Note: the PDK is modified. The flow below ran on IHP SG13G2 with a modified .lib file, in which the cells' delays, pin capacitances and power were randomly rescaled. The results are therefore not those of the original IHP SG13G2. The other PDK files (.lef, .gds, wire RC) are unchanged.

## src/rtl/fwd_stall_ctrl_pkg.sv

```systemverilog
// Shared types for the forwarding/stall controller: operand-select encodings
// and the per-stage scoreboard entry.
package fwd_stall_ctrl_pkg;

    localparam int REG_AW = 3;

    typedef enum logic [1:0] {
        SEL_RF    = 2'b00,
        SEL_EXMEM = 2'b01,
        SEL_MEMWB = 2'b10
    } fwd_sel_e;

    typedef struct packed {
        logic              valid;
        logic [REG_AW-1:0] rd;
        logic              wr;
        logic              load;
    } sb_entry_t;

    typedef struct packed {
        sb_entry_t ex;
        sb_entry_t mem;
        sb_entry_t wb;
    } sb_state_t;

endpackage

```

## src/rtl/fwd_stall_if.sv

```systemverilog
// ID-stage request and hazard-control response bundle. The ID side drives the
// instruction description; the controller answers with stall/forward controls.
// Handshake: no valid/ready; id_valid qualifies the ID fields every cycle, and
// stall is the only back-pressure (ID must hold its fields while stall is high).
interface fwd_stall_if #(
    parameter int REG_AW = 3,
    parameter int CNT_W  = 16
);
    import fwd_stall_ctrl_pkg::*;

    logic              id_valid;
    logic [REG_AW-1:0] id_rs1;
    logic [REG_AW-1:0] id_rs2;
    logic              id_rs1_used;
    logic              id_rs2_used;
    logic [REG_AW-1:0] id_rd;
    logic              id_wr_en;
    logic              id_is_load;
    logic              ex_flush;

    logic              stall;
    logic [1:0]        fwd_a_sel;
    logic [1:0]        fwd_b_sel;
    logic              idex_bubble;
    logic [CNT_W-1:0]  stall_cnt;
    sb_state_t         sb_dbg;

    modport master (
        output id_valid, id_rs1, id_rs2, id_rs1_used, id_rs2_used,
               id_rd, id_wr_en, id_is_load, ex_flush,
        input  stall, fwd_a_sel, fwd_b_sel, idex_bubble, stall_cnt, sb_dbg
    );

    modport slave (
        input  id_valid, id_rs1, id_rs2, id_rs1_used, id_rs2_used,
               id_rd, id_wr_en, id_is_load, ex_flush,
        output stall, fwd_a_sel, fwd_b_sel, idex_bubble, stall_cnt, sb_dbg
    );

endinterface

```

## src/rtl/fwd_stall_ctrl_match.sv

```systemverilog
// Compares one source register against one scoreboard entry; r0 never matches
// because it is hardwired to zero.
module fwd_match
    import fwd_stall_ctrl_pkg::*;
(
    input  logic [REG_AW-1:0] src_i,
    input  logic              used_i,
    input  sb_entry_t         entry_i,
    output logic              hit_o
);

    assign hit_o = used_i && (src_i != '0) && entry_i.valid && entry_i.wr
                   && (entry_i.rd == src_i);

endmodule

```

## src/rtl/fwd_stall_ctrl.sv

```systemverilog
// Load-use stall detection and EX operand forwarding control for a 5-stage
// pipeline, driven by a three-entry EX/MEM/WB scoreboard.
module fwd_stall_ctrl #(
    parameter int REG_AW = fwd_stall_ctrl_pkg::REG_AW,
    parameter int CNT_W  = 16
) (
    input logic      clk,
    input logic      rst,
    fwd_stall_if.slave bus
);
    import fwd_stall_ctrl_pkg::*;

    sb_entry_t        ex_q, mem_q, wb_q, ex_d;
    fwd_sel_e         a_sel_q, b_sel_q, a_sel_d, b_sel_d;
    logic [CNT_W-1:0] cnt_q, cnt_d;

    logic [REG_AW-1:0] rs1, rs2, rd;
    logic a_ex, a_mem, b_ex, b_mem;
    logic stall, bubble, issue;

    assign rs1 = bus.id_rs1;
    assign rs2 = bus.id_rs2;
    assign rd  = bus.id_rd;

    fwd_match u_a_ex  (.src_i(rs1), .used_i(bus.id_rs1_used), .entry_i(ex_q),  .hit_o(a_ex));
    fwd_match u_a_mem (.src_i(rs1), .used_i(bus.id_rs1_used), .entry_i(mem_q), .hit_o(a_mem));
    fwd_match u_b_ex  (.src_i(rs2), .used_i(bus.id_rs2_used), .entry_i(ex_q),  .hit_o(b_ex));
    fwd_match u_b_mem (.src_i(rs2), .used_i(bus.id_rs2_used), .entry_i(mem_q), .hit_o(b_mem));

    always_comb begin
        stall = 1'b0;
        if (!rst && bus.id_valid && !bus.ex_flush && ex_q.load && (a_ex || b_ex))
            stall = 1'b1;
        bubble = stall || (!rst && bus.ex_flush);
        issue  = bus.id_valid && !stall && !bus.ex_flush;

        ex_d = '0;
        if (issue)
            ex_d = '{valid: 1'b1, rd: rd, wr: bus.id_wr_en, load: bus.id_is_load};

        // An issuing instruction never sees an EX load match (that case stalls),
        // so an EX hit here is always forwardable from EX/MEM.
        a_sel_d = SEL_RF;
        b_sel_d = SEL_RF;
        if (issue) begin
            if (a_ex)       a_sel_d = SEL_EXMEM;
            else if (a_mem) a_sel_d = SEL_MEMWB;
            if (b_ex)       b_sel_d = SEL_EXMEM;
            else if (b_mem) b_sel_d = SEL_MEMWB;
        end

        cnt_d = cnt_q;
        if (stall && (cnt_q != {CNT_W{1'b1}}))
            cnt_d = cnt_q + 1'b1;
    end

    always_ff @(posedge clk) begin
        if (rst) begin
            ex_q    <= '0;
            mem_q   <= '0;
            wb_q    <= '0;
            a_sel_q <= SEL_RF;
            b_sel_q <= SEL_RF;
            cnt_q   <= '0;
        end else begin
            ex_q    <= ex_d;
            mem_q   <= ex_q;
            wb_q    <= mem_q;
            a_sel_q <= a_sel_d;
            b_sel_q <= b_sel_d;
            cnt_q   <= cnt_d;
        end
    end

    assign bus.stall       = stall;
    assign bus.idex_bubble = bubble;
    assign bus.fwd_a_sel   = a_sel_q;
    assign bus.fwd_b_sel   = b_sel_q;
    assign bus.stall_cnt   = cnt_q;
    assign bus.sb_dbg      = '{ex: ex_q, mem: mem_q, wb: wb_q};

endmodule

```

## src/flat_wrapper.sv

```systemverilog
// flat-port wrapper written by rule: the top's interface ports become plain ports
module fwd_stall_ctrl_flat import fwd_stall_ctrl_pkg::*;
#(
    parameter int REG_AW = fwd_stall_ctrl_pkg::REG_AW,
    parameter int CNT_W  = 16
)
  (clk, rst, bus_id_valid, bus_id_rs1, bus_id_rs2, bus_id_rs1_used, bus_id_rs2_used, bus_id_rd, bus_id_wr_en, bus_id_is_load, bus_ex_flush, bus_stall, bus_fwd_a_sel, bus_fwd_b_sel, bus_idex_bubble, bus_stall_cnt, bus_sb_dbg);
  fwd_stall_if #(.REG_AW(REG_AW), .CNT_W(CNT_W)) bus_i ();
  input logic clk;
  input logic rst;
  input wire logic [$bits(bus_i.id_valid)-1:0] bus_id_valid;
  input wire logic [$bits(bus_i.id_rs1)-1:0] bus_id_rs1;
  input wire logic [$bits(bus_i.id_rs2)-1:0] bus_id_rs2;
  input wire logic [$bits(bus_i.id_rs1_used)-1:0] bus_id_rs1_used;
  input wire logic [$bits(bus_i.id_rs2_used)-1:0] bus_id_rs2_used;
  input wire logic [$bits(bus_i.id_rd)-1:0] bus_id_rd;
  input wire logic [$bits(bus_i.id_wr_en)-1:0] bus_id_wr_en;
  input wire logic [$bits(bus_i.id_is_load)-1:0] bus_id_is_load;
  input wire logic [$bits(bus_i.ex_flush)-1:0] bus_ex_flush;
  output wire logic [$bits(bus_i.stall)-1:0] bus_stall;
  output wire logic [$bits(bus_i.fwd_a_sel)-1:0] bus_fwd_a_sel;
  output wire logic [$bits(bus_i.fwd_b_sel)-1:0] bus_fwd_b_sel;
  output wire logic [$bits(bus_i.idex_bubble)-1:0] bus_idex_bubble;
  output wire logic [$bits(bus_i.stall_cnt)-1:0] bus_stall_cnt;
  output wire logic [$bits(bus_i.sb_dbg)-1:0] bus_sb_dbg;
  assign bus_i.id_valid = bus_id_valid;
  assign bus_i.id_rs1 = bus_id_rs1;
  assign bus_i.id_rs2 = bus_id_rs2;
  assign bus_i.id_rs1_used = bus_id_rs1_used;
  assign bus_i.id_rs2_used = bus_id_rs2_used;
  assign bus_i.id_rd = bus_id_rd;
  assign bus_i.id_wr_en = bus_id_wr_en;
  assign bus_i.id_is_load = bus_id_is_load;
  assign bus_i.ex_flush = bus_ex_flush;
  assign bus_stall = bus_i.stall;
  assign bus_fwd_a_sel = bus_i.fwd_a_sel;
  assign bus_fwd_b_sel = bus_i.fwd_b_sel;
  assign bus_idex_bubble = bus_i.idex_bubble;
  assign bus_stall_cnt = bus_i.stall_cnt;
  assign bus_sb_dbg = bus_i.sb_dbg;
  fwd_stall_ctrl #(.REG_AW(REG_AW), .CNT_W(CNT_W)) u_core (.clk(clk), .rst(rst), .bus(bus_i));
endmodule
```

## config.mk

```make
export PLATFORM = ihp-sg13g2
export DESIGN_NAME = fwd_stall_ctrl_flat
export DESIGN_NICKNAME = d
export VERILOG_FILES = /design/src/rtl/fwd_stall_ctrl_pkg.sv /design/src/rtl/fwd_stall_if.sv /design/src/rtl/fwd_stall_ctrl_match.sv /design/src/rtl/fwd_stall_ctrl.sv /design/src/flat_wrapper.sv
export SDC_FILE = /design/constraint.sdc
export NUM_CORES = 1
export LEC_CHECK = 0
export ABC_AREA = 1
export BUFFER_PORTS_ARGS = -buffer_cell sg13g2_buf_2
export CORE_MARGIN = 20
export CORE_UTILIZATION = 48
export CTS_CLUSTER_SIZE = 7
export DETAILED_ROUTE_END_ITERATION = 6
export GPL_ROUTABILITY_DRIVEN = 1
export GPL_TIMING_DRIVEN = 1
export HOLD_SLACK_MARGIN = 0.15
export LIB_FILES = /design/modified/sg13g2_stdcell_typ_1p20V_25C.lib
export PLACE_DENSITY_LB_ADDON = 0.3
export SYNTH_ARGS = -nofsm -noshare
export SYNTH_HDL_FRONTEND = slang
export SYNTH_SLANG_ARGS = --single-unit
```

## constraint.sdc

```tcl
create_clock -name clk -period 4.5 [get_ports clk]
set_input_delay 1.35 -clock clk [delete_from_list [all_inputs] [get_ports clk]]
set_output_delay 1.35 -clock clk [all_outputs]
set_load 0.01 [all_outputs]
```

## ihp-sg13g2_excerpts/config.mk

```make
# Some lines of ihp-sg13g2/config.mk
# The design's config.mk overrides what is set with ?=.
export DONT_USE_CELLS += \
sg13g2_lgcp_1 \
sg13g2_sighold \
sg13g2_slgcp_1 \
sg13g2_dfrbp_2
export IO_PLACER_V ?= Metal2
export IO_PLACER_H ?= Metal3
export MIN_ROUTING_LAYER    ?= Metal2
export MAX_ROUTING_LAYER    ?= Metal5
```

## ihp-sg13g2_excerpts/tech.lef

```lef
# Some lines of ihp-sg13g2/lef/sg13g2_tech.lef
LAYER Metal2
  TYPE ROUTING ;
  DIRECTION VERTICAL ;
  PITCH 0.48 ;
  WIDTH 0.20 ;
END Metal2
LAYER Metal3
  TYPE ROUTING ;
  DIRECTION HORIZONTAL ;
  PITCH 0.42 ;
  WIDTH 0.20 ;
END Metal3
LAYER Metal4
  TYPE ROUTING ;
  DIRECTION VERTICAL ;
  PITCH 0.48 ;
  WIDTH 0.20 ;
END Metal4
LAYER Metal5
  TYPE ROUTING ;
  DIRECTION HORIZONTAL ;
  PITCH 0.42 ;
  WIDTH 0.20 ;
END Metal5
# Some lines of ihp-sg13g2/lef/sg13g2_stdcell.lef
SITE CoreSite
  CLASS CORE ;
  SIZE 0.48 BY 3.78 ;
END CoreSite
```

## ihp-sg13g2_excerpts/setRC.tcl

```tcl
# Some lines of ihp-sg13g2/setRC.tcl
# kohm/um and pF/um, for estimates until the routed wires are extracted.
set_layer_rc -layer Metal2 -resistance 2.53519E-03 -capacitance 1.69121E-04
set_layer_rc -layer Metal3 -resistance 1.54329E-03 -capacitance 1.82832E-04
set_layer_rc -layer Metal4 -resistance 6.31424E-04 -capacitance 1.66454E-04
set_layer_rc -layer Metal5 -resistance 6.84051E-04 -capacitance 8.57431E-05
set_wire_rc -signal -resistance 2.07259E-03 -capacitance 1.73072E-04
set_wire_rc -clock -resistance 2.48603E-03 -capacitance 1.44812E-04
```

## ihp-sg13g2_excerpts/modified/cells.lib

```liberty
/* modified .lib: these are not the original PDK's values */
/* Excerpt of the modified library that the flow read. Cells: for some kinds of gate, the type with
   the most total area after synthesis (run 1). Some cells of the worst setup path after synthesis
   (run 1) are included. Delay tables are given for some arcs of that path, cut to the rows and
   columns near its slews and loads. Where several tables fit an arc's edges, the slowest sets its
   delay; tables that set no delay on this path are left out. Further tables are examples, with
   their first few index points only. Other cells, attributes and tables are omitted. */
/* /design/modified/sg13g2_stdcell_typ_1p20V_25C.lib (modified) */
library (sg13g2_stdcell_typ_1p20V_25C) {
  delay_model : table_lookup;
  capacitive_load_unit (1,pf);
  leakage_power_unit : "1pW";
  time_unit : "1ns";
  voltage_unit : "1V";
  nom_voltage : 1.2;
  power_lut_template (POWER_7x7ds1) {
    variable_1 : input_transition_time;
    variable_2 : total_output_net_capacitance;
  }
  lu_table_template (TIMING_DELAY_7x7ds1) {
    variable_1 : input_net_transition;
    variable_2 : total_output_net_capacitance;
  }
  power_lut_template (passive_POWER_7x1ds1) {
    variable_1 : input_transition_time;
  }
  cell (sg13g2_a21oi_1) {
    area : 9.072;
    cell_leakage_power : 108.753;
    pin (Y) {
      direction : "output";
      function : "!((A1*A2)+B1)";
      timing () {
        related_pin : "A2";
        timing_sense : negative_unate;
        timing_type : combinational;
        cell_rise (TIMING_DELAY_7x7ds1) {
          index_1 ("0.0186, 0.0966");
          index_2 ("0.001, 0.0234, 0.039");
          values ( \
            "0.0598906, 0.203232, 0.30171", \
            "0.0906057, 0.239404, 0.338036" \
          );
        }
      }
      timing () {
        related_pin : "B1";
        timing_sense : negative_unate;
        timing_type : combinational;
        when : "(A1 * !A2)";
        cell_fall (TIMING_DELAY_7x7ds1) {
          index_1 ("0.0186, 0.0966, 0.174");
          index_2 ("0.001, 0.0234");
          values ( \
            "0.0242646, 0.0810449", \
            "0.0480129, 0.13137", \
            "0.0606502, 0.168971" \
          );
        }
      }
    }
    pin (A1) {
      direction : "input";
      capacitance : 0.00331531;
    }
    pin (A2) {
      direction : "input";
      capacitance : 0.00335444;
    }
    pin (B1) {
      direction : "input";
      capacitance : 0.00316612;
    }
  }
  cell (sg13g2_buf_8) {
    area : 23.5872;
    cell_leakage_power : 526.444;
    pin (X) {
      direction : "output";
      function : "A";
      timing () {
        related_pin : "A";
        timing_sense : positive_unate;
        timing_type : combinational;
        cell_rise (TIMING_DELAY_7x7ds1) {
          index_1 ("0.0186, 0.0966, 0.174");
          index_2 ("0.001, 0.1872");
          values ( \
            "0.079336, 0.18277", \
            "0.133023, 0.238127", \
            "0.167952, 0.275844" \
          );
        }
      }
    }
    pin (A) {
      direction : "input";
      capacitance : 0.00830881;
    }
  }
  cell (sg13g2_dfrbpq_1) {
    area : 48.9888;
    cell_leakage_power : 459.464;
    pin (Q) {
      direction : "output";
      function : "IQ";
      timing () {
        related_pin : "CLK";
        timing_sense : non_unate;
        timing_type : rising_edge;
        cell_rise (TIMING_DELAY_7x7ds1) {
          index_1 ("0.0186, 0.0966, 0.174");
          index_2 ("0.001, 0.0234, 0.039");
          values ( \
            "0.187574, 0.265867, 0.317846", \
            "0.23266, 0.311642, 0.363761", \
            "0.263462, 0.3423, 0.394405" \
          );
        }
      }
    }
    pin (CLK) {
      direction : "input";
      capacitance : 0.00243732;
      internal_power () {
        rise_power (passive_POWER_7x1ds1) {
          index_1 ("0.0186, 0.0966, 0.174");
          values ( \
            "0.0121515, 0.0117266, 0.0117556" \
          );
        }
      }
    }
    pin (D) {
      direction : "input";
      capacitance : 0.00124927;
    }
    pin (RESET_B) {
      direction : "input";
      capacitance : 0.00447626;
    }
    ff (IQ,IQN) {
      clear : "RESET_B'";
      clocked_on : "CLK";
      next_state : "D";
    }
  }
  cell (sg13g2_inv_1) {
    area : 5.4432;
    cell_leakage_power : 53.5527;
    pin (Y) {
      direction : "output";
      function : "!(A)";
      timing () {
        related_pin : "A";
        timing_sense : negative_unate;
        timing_type : combinational;
        cell_rise (TIMING_DELAY_7x7ds1) {
          index_1 ("0.0186, 0.0966");
          index_2 ("0.001, 0.0234");
          values ( \
            "0.0197421, 0.081501", \
            "0.0382401, 0.122284" \
          );
        }
        cell_fall (TIMING_DELAY_7x7ds1) {
          index_1 ("0.0186, 0.0966, 0.174");
          index_2 ("0.001, 0.0234");
          values ( \
            "0.0190884, 0.0692623", \
            "0.0380968, 0.113136", \
            "0.0483905, 0.145819" \
          );
        }
      }
      internal_power () {
        related_pin : "A";
        rise_power (POWER_7x7ds1) {
          index_1 ("0.0186, 0.0966");
          index_2 ("0.001, 0.0234");
          values ( \
            "0.00197388, 0.00253829", \
            "0.0019733, 0.00222411" \
          );
        }
      }
    }
    pin (A) {
      direction : "input";
      capacitance : 0.00240866;
    }
  }
  cell (sg13g2_nand3_1) {
    area : 9.072;
    cell_leakage_power : 71.4915;
    pin (Y) {
      direction : "output";
      function : "!(A*B*C)";
      timing () {
        related_pin : "A";
        timing_sense : negative_unate;
        timing_type : combinational;
        cell_rise (TIMING_DELAY_7x7ds1) {
          index_1 ("0.0186, 0.0966");
          index_2 ("0.001, 0.0234");
          values ( \
            "0.0456011, 0.159109", \
            "0.0877437, 0.235615" \
          );
        }
      }
    }
    pin (A) {
      direction : "input";
      capacitance : 0.00224622;
    }
    pin (B) {
      direction : "input";
      capacitance : 0.0023474;
    }
    pin (C) {
      direction : "input";
      capacitance : 0.00232375;
    }
  }
  cell (sg13g2_nor2_1) {
    area : 7.2576;
    cell_leakage_power : 71.3142;
    pin (Y) {
      direction : "output";
      function : "!(A+B)";
      internal_power () {
        related_pin : "B";
        rise_power (POWER_7x7ds1) {
          index_1 ("0.0186, 0.0966");
          index_2 ("0.001, 0.0234");
          values ( \
            "0.0021685, 0.0025741", \
            "0.00208752, 0.0023282" \
          );
        }
      }
    }
    pin (A) {
      direction : "input";
      capacitance : 0.00276702;
    }
    pin (B) {
      direction : "input";
      capacitance : 0.00265634;
    }
  }
  cell (sg13g2_nor2_2) {
    area : 10.8864;
    pin (Y) {
      direction : "output";
      function : "!(A+B)";
      timing () {
        related_pin : "B";
        timing_sense : negative_unate;
        timing_type : combinational;
        cell_rise (TIMING_DELAY_7x7ds1) {
          index_1 ("0.0186, 0.0966, 0.174");
          index_2 ("0.0234, 0.039");
          values ( \
            "0.10031, 0.146425", \
            "0.134574, 0.181724", \
            "0.163229, 0.214549" \
          );
        }
      }
    }
    pin (A) {
      direction : "input";
      capacitance : 0.00528102;
    }
    pin (B) {
      direction : "input";
      capacitance : 0.00509993;
    }
  }
  cell (sg13g2_nor3_1) {
    area : 9.072;
    pin (Y) {
      direction : "output";
      function : "!(A+B+C)";
      timing () {
        related_pin : "C";
        timing_sense : negative_unate;
        timing_type : combinational;
        cell_rise (TIMING_DELAY_7x7ds1) {
          index_1 ("0.0186, 0.0966");
          index_2 ("0.001, 0.0234");
          values ( \
            "0.0555197, 0.258462", \
            "0.0807273, 0.288173" \
          );
        }
      }
    }
    pin (A) {
      direction : "input";
      capacitance : 0.00273999;
    }
    pin (B) {
      direction : "input";
      capacitance : 0.00275026;
    }
    pin (C) {
      direction : "input";
      capacitance : 0.00263787;
    }
  }
  cell (sg13g2_tiehi) {
    area : 7.2576;
    cell_leakage_power : 50.5175;
    pin (L_HI) {
      direction : "output";
      function : "1";
    }
  }
  cell (sg13g2_xor2_1) {
    area : 14.5152;
    cell_leakage_power : 249.503;
    pin (X) {
      direction : "output";
      function : "(A^B)";
      timing () {
        related_pin : "A";
        timing_sense : positive_unate;
        timing_type : combinational;
        when : "!B";
        cell_fall (TIMING_DELAY_7x7ds1) {
          index_1 ("0.0186, 0.0966");
          index_2 ("0.001, 0.0234, 0.039");
          values ( \
            "0.106941, 0.182012, 0.225217", \
            "0.14223, 0.218537, 0.261957" \
          );
        }
      }
    }
    pin (A) {
      direction : "input";
      capacitance : 0.00626234;
    }
    pin (B) {
      direction : "input";
      capacitance : 0.00559781;
    }
  }
}
```

The following results are with the modified .lib, not the original.
# Word level (Yosys, flattened, before mapping)
# Cells that the tools add are included.
# classes
n_addsub	1
eq_ne	5
mux	6
n_bitwise	1
n_reduce_logical	32
# ops
cell	n
$logic_and 1x1->1	22
$add 16x1->16 const B	1
$ne 16x16->1 const B	1
$eq 3x3->1	4
$mux 6	1
$reduce_bool 3->1	2
$reduce_or 3->1	2
$mux 2	2
$logic_not 1->1	3
$mux 1	3
$logic_or 1x1->1	2
$reduce_or 2->1	1
$not 1->1	1
# word_totals
ff_bits	38
in_bits	17
out_inout_bits	40
elab_cells	62

# Logic depth before layout (Yosys ltp)
# Gate-level depths: netlist (run 1).
# logic_depth
depth_word	13
ltp_mapped	16
depth_no_buf	16

# Cells and area by module
# A second synthesis (run 1) with hierarchy kept.
# unflattened
cells_unflattened	283
hier_area_um2	3949.9
# modules_own_cells
mod	n_inst	cells_per_inst	area_per_inst_um2	seq_area_each_um2
fwd_stall_ctrl	1	187	3187.9	1861.6
fwd_match	4	24	190.5	0.0

# Least setup slack after synthesis (run 1)
# OpenSTA, ideal clock, no wires.
# synth_path
kind	in2out
startpoint	in bus_id_rs1[2]
endpoint	out bus_idex_bubble
arrival_ns	2.113
required_ns	3.150
setup_slack_ns	1.037
cell_stages	10
n_path_buf	0
cell_sequence	xor2_1 -> nor3_1 -> inv_1 -> nor3_1 -> inv_1 -> a21oi_1 -> inv_1 -> nor2_2 -> a21oi_1 -> inv_1
# synth_via
elab_chain_cells	9
elab_cells_between_ends	10
classes_between	1 x eq/ne; 1 x mux; 8 x reduce/logical
# synth_lines
item	line	text
from (decl)	flat_wrapper.sv:12	input wire logic [$bits(bus_i.id_rs1)-1:0] bus_id_rs1;
$reduce_bool 3->1	fwd_stall_ctrl_match.sv:12	assign hit_o = used_i && (src_i != '0) && entry_i.valid && entry_i.wr
$logic_and 1x1->1 (3 in a row)	fwd_stall_ctrl_match.sv:12	
$logic_and 1x1->1 *	fwd_stall_ctrl_match.sv:13	&& (entry_i.rd == src_i);
$logic_or 1x1->1 *	fwd_stall_ctrl.sv:32	if (!rst && bus.id_valid && !bus.ex_flush && ex_q.load && (a_ex || b_ex))
$logic_and 1x1->1 *	fwd_stall_ctrl.sv:32	
$mux 1 *	fwd_stall_ctrl.sv:32	
via bus_stall	flat_wrapper.sv:20	output wire logic [$bits(bus_i.stall)-1:0] bus_stall;
$logic_or 1x1->1 *	fwd_stall_ctrl.sv:34	bubble = stall || (!rst && bus.ex_flush);
to (decl)	flat_wrapper.sv:23	output wire logic [$bits(bus_i.idex_bubble)-1:0] bus_idex_bubble;
# The timed path passes the listed nets; every way through them passes the cells marked *.

# Worst setup path after layout (run 1)
# layout_path
startpoint	in bus_id_rs2[2]
endpoint	out bus_idex_bubble
# layout_via
elab_chain_cells	9
elab_cells_between_ends	10
classes_between	1 x eq/ne; 1 x mux; 8 x reduce/logical
# layout_lines
item	line	text
from (decl)	flat_wrapper.sv:13	input wire logic [$bits(bus_i.id_rs2)-1:0] bus_id_rs2;
$reduce_bool 3->1	fwd_stall_ctrl_match.sv:12	
$logic_and 1x1->1 (3 in a row)	fwd_stall_ctrl_match.sv:12	
$logic_and 1x1->1 *	fwd_stall_ctrl_match.sv:13	
$logic_or 1x1->1 *	fwd_stall_ctrl.sv:32	
$logic_and 1x1->1 *	fwd_stall_ctrl.sv:32	
$mux 1 *	fwd_stall_ctrl.sv:32	
$logic_or 1x1->1 *	fwd_stall_ctrl.sv:34	
# Every way passes the cells marked *; elsewhere a longest branch is shown, timed or not.

# Cells and area after synthesis (run 1), for the excerpt's cell types
# synth_cell_usage
lib_cell	n	total_area_um2
dfrbpq_1	38	1861.6
nor2_1	46	333.8
nor3_1	29	263.1
inv_1	38	206.8
xor2_1	8	116.1
a21oi_1	4	36.3
buf_8	1	23.6
nand3_1	2	18.1
nor2_2	1	10.9
tiehi	1	7.3
types not in the excerpt (12)	58	664.1
all cells	226	3541.7

# Worst setup path after synthesis (run 1), arc by arc
# OpenSTA, ideal clock, no wires.
# synth_launch
kind	in2out
input_arrival_ns	1.3500
# synth_path_arcs
lib_cell	pins	edges	input_transition_ns	fanout	load_cap_pF	arc_delay_ns
xor2_1	A -> X	fall -> fall	0.0000	1	0.0026	0.1038
nor3_1	C -> Y	fall -> rise	0.0678	1	0.0024	0.0848
inv_1	A -> Y	rise -> fall	0.0790	1	0.0026	0.0387
nor3_1	C -> Y	fall -> rise	0.0252	2	0.0052	0.0956
inv_1	A -> Y	rise -> fall	0.1055	2	0.0061	0.0569
a21oi_1	A2 -> Y	fall -> rise	0.0395	2	0.0052	0.0951
inv_1	A -> Y	rise -> fall	0.0782	1	0.0050	0.0458
nor2_2	B -> Y	fall -> rise	0.0316	7	0.0297	0.1246
a21oi_1	B1 -> Y	rise -> fall	0.1405	1	0.0024	0.0611
inv_1	A -> Y	fall -> rise	0.0523	1	0.0100	0.0564
# synth_capture
arrival_ns	2.1128
required_ns	3.1500
setup_slack_ns	1.0372

The following results are with the modified .lib, not the original.
==> results of run 1 <==
==> metal layers <==
metal / GRT usage [%] / routed length (um) / up-vias
Metal1: - / - / 902
Metal2: 15.18 / 3573 / 608
Metal3: 8.540 / 2677 / 18
Metal4: 0 / 89 / 0
Metal5: 0 / 0 / -
==> registers in the layout, summed over array words and instances, names as in the netlist <==
signal / count
u_core.bus.sb_dbg: 18
u_core.bus.stall_cnt: 16
u_core.bus.fwd_a_sel: 2
u_core.bus.fwd_b_sel: 2
==> report_power, final <==
group	switching (mW)	internal (mW)
Clock	0.0710	0.0786
Combinational	0.0138	0.0131
Sequential	0.00141	0.503
==> stage by stage <==
stage / utilization [%] / std cells / area [um2]
final: 62.84 / 333 / 4465
after CTS: 62.84 / 333 / 4465
after global routing: 62.84 / 333 / 4465
after floorplan: - / 263 / 3810
after global placement: 60.75 / 322 / 4316
after detailed placement: 60.75 / 322 / 4316
==> cell type report <==
type	instances	area [um2]	share of cell area (%)
multi-input cells	136	1337	29.95
repair buffers	64	566.1	12.68
clock buffers	11	148.8	3.332
tie cells	38	275.8	6.176
flip-flops and latches	38	1862	41.69
inverters	46	275.8	6.176
==> logic make-up (layout without fill, tap and decap cells) <==
logic type / after synthesis / count (layout)
flip-flops: 38 / 38
AND/OR/NAND/NOR: 118 / 118
AO/OA/AOI/OAI: 4 / 4
XOR/XNOR: 14 / 14
other: 1 / 38
buffers and inverters: 51 / 121
==> path summary, 6_finish.rpt <==
check	startpoint	to	slack [ps]	depth (start not counted)
setup / recovery	bus_id_rs2[2]	bus_idex_bubble	710	12
hold / removal	u_core.bus.sb_dbg[6]	u_core.bus.sb_dbg[0]	330	1
setup reg to reg	u_core.bus.stall_cnt[1]	u_core.bus.stall_cnt[3]	2400	14
hold reg to reg	u_core.bus.sb_dbg[6]	u_core.bus.sb_dbg[0]	330	1
==> cell usage in the layout, fill, tap and decap left out, drive strengths merged <==
master	instances
nand4	1
nand2	1
nor3	36
nor4	6
nand3	2
tiehi	38
buf	75
xnor2	6
nor2	47
a21oi	4
xor2	8
inv	46
dfrbpq	38
nor2b	25
==> results.sh, run 1 <==
export IMPL_grtUsageTotal_pct=5.718
export IMPL_cts_sinks=38
export IMPL_gp_congestion=0.5120
export IMPL_ys_ff_latch=38
export IMPL_cp_end_kind="primary output"
export IMPL_cap_violations=0
export IMPL_postSynthAreaPerCell_um2=15.67
export IMPL_drc=0
export IMPL_totalWireLength_um=6339
export IMPL_path_class="primary input to primary output"
export IMPL_clock_skew_ps=9.700
export IMPL_grt_pass1_wl_um=9741
export IMPL_cp_top_family="buffers and inverters"
export IMPL_crit_buf_inv=6
export IMPL_leakagePower_nw=159.5
export IMPL_dp_hpwl_um=5139
export IMPL_setup_ws_ps=713.2
export IMPL_htreeDepth=3
export IMPL_slowest_stage="xor2_1"
export IMPL_status="complete, no violations"
export IMPL_tap_cells=0
export IMPL_io_pins=57
export IMPL_io_buffers=56
export IMPL_die_x_um=125.9
export IMPL_vias=1528
export IMPL_finalCriticalPeriod_ps=3787
export IMPL_grt_max_degree=9
export IMPL_cts_hold_buffers=0
export IMPL_cpMostUsedCell="inv_1"
export IMPL_p_total_uw=681.0
export IMPL_worst_slew_pin_slew_ps=367.9
export IMPL_drive_gt1_share_pct=26.43
export IMPL_power_density_mw_per_mm2=152.5
export IMPL_clk_latency_ps=340
export IMPL_yosysMostFrequentCell="nor2_1"
export IMPL_drv_fanout=0
export IMPL_rsz0062_at_grt="no"
export IMPL_synthToLayoutAreaGrowth_pct=26.08
export IMPL_rows=22
export IMPL_slew_viol_final=0
export IMPL_wl_per_cell_um=19.04
export IMPL_setup_violations=0
export IMPL_syn_inst=226
export IMPL_drt_iter0_markers=73
export IMPL_worstPathMaxFanout=7
export IMPL_cpPeakStageDelay_ps=130
export IMPL_n_fill_cell=382
export IMPL_worstPathRequired_ps=3150
export IMPL_antenna_cells=0
export IMPL_ys_seq_area_share_pct=52.56
export IMPL_ant_nets=0
export IMPL_peakVddDrop_mv=0.9934
export IMPL_synth_area_mux_share_pct=0
export IMPL_antenna_found_initial=0
export IMPL_ys_top_cells_by_count="nor2_1 (46), dfrbpq_1 (38), inv_1 (38)"
export IMPL_die_area_mm2=0.01585
export IMPL_grt_pass1_vias=1565
export IMPL_ys_warn_count=1
export IMPL_timing_fmax_mhz=264.1
export IMPL_yosysTopAreaCellShare_pct=52.56
export IMPL_viasPerCell=4.589
export IMPL_cp_cell_sequence="buf_2 -> xor2_1 -> nor3_1 -> inv_1 -> nor3_1 -> inv_1 -> a21oi_1 -> inv_1 -> nor2_2 -> a21oi_1 -> inv_1 -> buf_2"
export IMPL_postCtsResizedCells=0
export IMPL_grt_overflow=0
export IMPL_hold_path_class="register to register"
export IMPL_period_share_pct=84.15
export IMPL_synth_cell_types=22
export IMPL_drtPass1Iterations=4
export IMPL_coreArea_mm2=0.007105
export IMPL_worst_ep_arrival_time_ps=2440
export IMPL_synthSimpleGateAreaFrac_pct=30.99
export IMPL_start_util_pct=49.85
export IMPL_hold_ws_ps=327.9
export IMPL_hold_viol=0
export IMPL_pre_cts_slack_ps=723.3
export IMPL_clk_pin_slew_ps=50
export IMPL_cts_setup_buffers=0
export IMPL_clockBufferDepth=2
export IMPL_cts_root_buffer="buf_4"
export IMPL_yosys_area_top_type="dfrbpq_1"
export IMPL_yosys_top_cells_area="dfrbpq_1 (53%), nor2_1 (9.4%), nor3_1 (7.4%)"
export IMPL_cts_buffers=9
export IMPL_synth_comb_area_leader="simple AND/OR/NAND/NOR gates"
export IMPL_start_kind="primary input"
export IMPL_yosys_area_share_xor_xnor_pct=5.738
export IMPL_die_h_um=125.9
export IMPL_max_slew_margin_pct=85.33
export IMPL_synth_compound_gate_area_share_pct=1.025
export IMPL_fin_nets=350
export IMPL_cts_tree="done"
export IMPL_fin_setup_tns_ps=0
export IMPL_ys_flop_type="dfrbpq_1"
export IMPL_syn_area_mm2=0.003542
Power figures use the tool's default switching activity.
==> inputs of run 2 (changes only) <==
==> constraint.sdc (replaced) <==
create_clock -name clk -period 3.4 [get_ports clk]
set_input_delay 1.02 -clock clk [delete_from_list [all_inputs] [get_ports clk]]
set_output_delay 1.02 -clock clk [all_outputs]
set_load 0.01 [all_outputs]
The following results are with the modified .lib, not the original.
==> run 2 against run 1 <==
  * Cell count grew 0.30%
  * Die area unchanged
  * Count of clock-buffer cells in the layout unchanged
  * Power up 32%
  * Critical path type unchanged
  * Highest routed layer unchanged
==> results.sh, run 2 (synthesized netlist as in run 1, its figures left out) <==
export IMPL_hold_viol=0
export IMPL_worst_ep_arrival_time_ps=2020
export IMPL_metal3_length_um=2695
export IMPL_rr_endpoint="u_core.bus.stall_cnt[3]"
export IMPL_leakagePower_nw=154.5
export IMPL_pwr_share_clk_pct=21.5
export IMPL_fin_nets=351
export IMPL_wl_per_cell_um=18.95
export IMPL_grt_overflow=0
export IMPL_grt_pass1_wl_um=9979
export IMPL_drv_fanout=0
export IMPL_final_common_cell="buf_2"
export IMPL_status="complete, no violations"
export IMPL_worstPathRequired_ps=2380
export IMPL_antenna_cells=0
export IMPL_finalCriticalPeriod_ps=3039
export IMPL_start_util_pct=49.85
export IMPL_die_x_um=125.9
export IMPL_drt_iter0_markers=54
export IMPL_cts_setup_buffers=0
export IMPL_hold_depth=2
export IMPL_drc=0
export IMPL_dp_hpwl_um=5279
export IMPL_worstPathMaxFanout=3
export IMPL_drtPass1Iterations=4
export IMPL_clockBufferDepth=2
export IMPL_synthToLayoutAreaGrowth_pct=26.33
export IMPL_r2r_start="u_core.bus.stall_cnt[1]"
export IMPL_switching_share_pct=12.17
export IMPL_rows=22
export IMPL_p_comb_share_pct=4.0
export IMPL_max_slew_margin_pct=86.52
export IMPL_cts_tree="done"
export IMPL_hold_start="u_core.bus.sb_dbg[11]"
export IMPL_timing_fmax_mhz=329.0
export IMPL_fin_area_mm2=0.004474
export IMPL_start_kind="primary input"
export IMPL_drt_metal2_wl_um=3570
export IMPL_coreArea_mm2=0.007105
export IMPL_final_cell_mix="buf_2 (59), nor2_1 (46), inv_1 (38), dfrbpq_1 (38), tiehi (38)"
export IMPL_cts_buffers=9
export IMPL_dr_wl_metal4_um=62
export IMPL_rsz0062_at_grt="no"
export IMPL_regToRegSetupSlack_ps=1320
export IMPL_clk_latency_ps=340
export IMPL_whs_endpoint="u_core.bus.sb_dbg[5]"
export IMPL_viasPerCell=4.662
export IMPL_seqPwrFrac_pct=74.5
export IMPL_cts_sinks=38
export IMPL_slew_viol_final=0
export IMPL_p_total_uw=896.5
export IMPL_hold_path_class="register to register"
export IMPL_intPower_uw=787.3
export IMPL_clk_pin_slew_ps=50
export IMPL_largest_reg_flops=18
export IMPL_gp_congestion=0.5113
export IMPL_vias=1557
export IMPL_setup_violations=0
export IMPL_peakVddDrop_mv=1.296
export IMPL_power_density_mw_per_mm2=200.4
export IMPL_cp_end_kind="primary output"
export IMPL_place_area_mm2=0.004326
export IMPL_io_pins=57
export IMPL_fin_setup_tns_ps=0
export IMPL_ant_nets=0
export IMPL_antenna_found_initial=0
export IMPL_die_h_um=125.9
export IMPL_drive_gt1_share_pct=26.65
export IMPL_postCtsResizedCells=0
export IMPL_cts_hold_buffers=0
export IMPL_totalWireLength_um=6328
export IMPL_clock_skew_ps=6.622
export IMPL_switchingPower_uw=109.1
export IMPL_worst_slew_pin_slew_ps=338.0
export IMPL_io_buffers=56
export IMPL_tap_cells=0
export IMPL_path_class="primary input to primary output"
export IMPL_cap_violations=0
export IMPL_htreeDepth=3
export IMPL_n_fill_cell=412
export IMPL_grtUsageTotal_pct=5.879
export IMPL_die_area_mm2=0.01585
export IMPL_reg2reg_depth=14
export IMPL_grt_max_degree=9
export IMPL_period_share_pct=89.40
export IMPL_grt_pass1_vias=1604
export IMPL_cts_root_buffer="buf_4"
==> run 2: how the worst max path moves through the flow <==
stage	cells past startpoint	endpoint	startpoint	slack, ps
CTS	12	bus_idex_bubble	bus_id_rs2[2]	370
global placement	12	bus_idex_bubble	bus_id_rs2[2]	400
floorplan	10	bus_idex_bubble	bus_id_rs1[2]	600
finish	12	bus_idex_bubble	bus_id_rs2[2]	360
detailed placement	12	bus_idex_bubble	bus_id_rs2[2]	370
global route	12	bus_idex_bubble	bus_id_rs1[2]	230
==> run 2: worst max-delay path: stages <==
cell	delay [ps]
buf_2	110
xor2_1	130
nor3_1	90
inv_1	50
nor3_1	130
inv_1	70
a21oi_1	100
inv_1	50
nor2_2	70
a21oi_1	50
inv_1	40
buf_2	120
==> run 2: per-layer routing <==
metal	global-route usage [%]	up-vias	part of all wire [%]
Metal4	0	0	0.98
Metal3	8.765	16	43
Metal1	-	904	-
Metal5	0	-	0
Metal2	15.63	637	56
==> run 2: layout make-up <==
cell class                 count  area, um2  share of cell area, %
inverter                      46      275.8                  6.164
tie                           38      275.8                  6.164
timing repair buffer          65      575.2                  12.85
multi-input combinational    136       1337                  29.89
sequential                    38       1862                  41.61
clock buffer                  11      148.8                  3.325
==> run 2: per-stage QoR <==
stage | setup WS (ps) | hold slack, ps | utilization [%] | instances
2_1_floorplan | 597.2 | 323.2 | - | 263
3_3_place_gp | 397.4 | 301.4 | 60.88 | 323
3_5_place_dp | 373.3 | 301.8 | 60.88 | 323
4_1_cts | 365.8 | 321.7 | 62.97 | 334
5_1_grt | 232.2 | 350.6 | 62.97 | 334
6_report | 360.5 | 321.7 | 62.97 | 334
==> run 2: power groups by stage <==
stage                     clock network, mW  logic (mW)  registers, mW
after detailed placement                  0      0.0350          0.679
after floorplan                           0      0.0199          0.679
after global placement                    0      0.0344          0.679
after CTS                             0.201      0.0351          0.667
after global routing                  0.220      0.0400          0.666
final                                 0.193      0.0357          0.668
==> inputs of run 3 (changes only) <==
--- a/config.mk
+++ b/config.mk
@@ -7,8 +7,10 @@
 export LEC_CHECK = 0
 export ABC_AREA = 1
 export BUFFER_PORTS_ARGS = -buffer_cell sg13g2_buf_2
+export CELL_PAD_IN_SITES_DETAIL_PLACEMENT = 0
+export CELL_PAD_IN_SITES_GLOBAL_PLACEMENT = 1
 export CORE_MARGIN = 20
-export CORE_UTILIZATION = 48
+export CORE_UTILIZATION = 37
 export CTS_CLUSTER_SIZE = 7
 export DETAILED_ROUTE_END_ITERATION = 6
 export GPL_ROUTABILITY_DRIVEN = 1
The following results are with the modified .lib, not the original.
==> run 3 against run 2 <==
  * Core utilization decreased by 15 points
  * Cell count decreased by 0.60%
  * Flip-flop and latch count unchanged
  * Combinational power decreased by 2%
  * Power increased by 0.83%
  * Global-route usage decreased by 0.99 points
  * Design area decreased by 0.32%
  * Critical path depth unchanged
  * Count of clock-buffer cells in the layout unchanged
  * Setup slack got worse by 88 ps
  * Critical endpoint unchanged
  * Highest routed layer unchanged
==> results.sh, run 3 (synthesized netlist as in run 1, its figures left out) <==
export IMPL_status="complete, no violations"
export IMPL_cpMostUsedCell="inv_1"
export IMPL_seqPwrFrac_pct=73.8
export IMPL_start_kind="primary input"
export IMPL_switching_share_pct=12.94
export IMPL_metal3_length_um=3117
export IMPL_worstPathMaxFanout=7
export IMPL_pwr_share_clk_pct=22.3
export IMPL_clock_skew_ps=7.307
export IMPL_postCtsResizedCells=0
export IMPL_clockBufferDepth=2
export IMPL_grt_max_degree=9
export IMPL_fin_area_mm2=0.004460
export IMPL_ant_nets=0
export IMPL_hold_start="u_core.bus.sb_dbg[11]"
export IMPL_drive_gt1_share_pct=26.81
export IMPL_grtUsageTotal_pct=4.886
export IMPL_cts_buffers=9
export IMPL_io_pins=57
export IMPL_path_class="primary input to primary output"
export IMPL_period_share_pct=91.98
export IMPL_fin_setup_tns_ps=0
export IMPL_drv_fanout=0
export IMPL_antenna_cells=0
export IMPL_grt_pass1_vias=1571
export IMPL_r2r_start="u_core.bus.stall_cnt[1]"
export IMPL_switchingPower_uw=117.0
export IMPL_die_h_um=137.8
export IMPL_antenna_found_initial=0
export IMPL_totalWireLength_um=6453
export IMPL_hold_ws_ps=337.1
export IMPL_gp_congestion=0.5110
export IMPL_cts_setup_buffers=0
export IMPL_hold_viol=0
export IMPL_largest_reg_flops=18
export IMPL_final_cell_mix="buf_2 (59), nor2_1 (46), inv_1 (38), dfrbpq_1 (38), tiehi (38)"
export IMPL_die_x_um=137.8
export IMPL_start_util_pct=38.46
export IMPL_place_area_mm2=0.004311
export IMPL_crit_buf_inv=6
export IMPL_post_place_cells=321
export IMPL_cts_hold_buffers=0
export IMPL_post_route_util_pct=48.43
export IMPL_cts_tree="done"
export IMPL_slowest_stage="nor2_2"
export IMPL_peakVddDrop_mv=2.296
export IMPL_setup_violations=0
export IMPL_drtPass1Iterations=4
export IMPL_htreeDepth=3
export IMPL_wl_per_cell_um=19.44
export IMPL_drt_metal2_wl_um=3253
export IMPL_clk_latency_ps=340
export IMPL_hold_path_class="register to register"
export IMPL_dr_wl_metal4_um=81
export IMPL_worst_ep_arrival_time_ps=2110
export IMPL_rows=25
export IMPL_cap_violations=0
export IMPL_tap_cells=0
export IMPL_coreArea_mm2=0.009208
export IMPL_viasPerCell=4.654
export IMPL_grt_overflow=0
export IMPL_crit_start="bus_id_rs2[2]"
export IMPL_cp_cell_sequence="buf_2 -> xor2_1 -> nor3_1 -> inv_1 -> nor3_1 -> inv_1 -> a21oi_1 -> inv_1 -> nor2_2 -> a21oi_1 -> inv_1 -> buf_2"
export IMPL_cts_root_buffer="buf_4"
export IMPL_cp_top_family="buffers and inverters"
export IMPL_io_buffers=56
export IMPL_dp_hpwl_um=5212
export IMPL_worstPathRequired_ps=2380
export IMPL_timing_fmax_mhz=319.8
export IMPL_rsz0062_at_grt="no"
export IMPL_clk_pin_slew_ps=60
export IMPL_die_area_mm2=0.01900
export IMPL_grt_pass1_wl_um=9936
export IMPL_max_slew_margin_pct=87.58
export IMPL_cts_sinks=38
export IMPL_final_common_cell="buf_2"
export IMPL_leakagePower_nw=267.6
export IMPL_slew_viol_final=0
export IMPL_cp_end_kind="primary output"
export IMPL_p_comb_share_pct=3.9
export IMPL_drc=0
export IMPL_finalCriticalPeriod_ps=3127
export IMPL_power_density_mw_per_mm2=202.7
export IMPL_synthToLayoutAreaGrowth_pct=25.92
export IMPL_cpPeakStageDelay_ps=130
export IMPL_worst_slew_pin_slew_ps=311.4
export IMPL_stdcell_count=332
export IMPL_n_fill_cell=583
export IMPL_intPower_uw=786.7
export IMPL_fin_nets=349
export IMPL_vias=1545
export IMPL_drt_iter0_markers=65
-- run 3: changes by cell type in the layout (fill, tap and decap cells not counted) --
cell and delta:
buf_1 -2
-- run 3: power by group through the flow --
stage / Combinational [mW] / Sequential, mW / Clock (mW)
floorplan: 0.0199 / 0.679 / 0
global placement: 0.0349 / 0.679 / 0
detailed placement: 0.0351 / 0.679 / 0
CTS: 0.0351 / 0.667 / 0.213
global route: 0.0398 / 0.666 / 0.230
finish: 0.0350 / 0.667 / 0.202
-- run 3: metrics by stage --
stage	total power [mW]	worst slack, ps
2_1_floorplan	0.6991	597.2
5_1_grt	0.9359	155.4
4_1_cts	0.9148	265.7
3_3_place_gp	0.7136	297.5
6_report	0.9040	272.6
3_5_place_dp	0.7139	274.7
-- run 3: worst paths after layout --
kind | end | slack, ps | cells past startpoint
max | bus_idex_bubble | 270 | 12
min | u_core.bus.sb_dbg[5] | 340 | 2
max reg2reg | u_core.bus.stall_cnt[3] | 1190 | 15
min reg2reg | u_core.bus.sb_dbg[5] | 340 | 2
-- run 3: tightest hold or removal path, stage by stage (launching register included) --
cell	delay (ps)
dfrbpq_1	230
inv_1	40
nor2_1	30
-- run 3: cell type report --
class	instances	area [um2]	area share, %
Multi-Input combinational cell	136	1337	29.98
Tie cell	38	275.8	6.184
Timing Repair Buffer	63	560.7	12.57
Inverter	46	275.8	6.184
Sequential cell	38	1862	41.74
Clock buffer	11	148.8	3.336
-- run 3: metal layers --
| layer | global-route usage [%] | up-vias | part of all wire (%) |
|---|---|---|---|
| Metal5 | 0 | - | 0 |
| Metal1 | - | 900 | - |
| Metal2 | 11.62 | 638 | 50 |
| Metal3 | 8.289 | 7 | 48 |
| Metal4 | 0 | 0 | 1.3 |
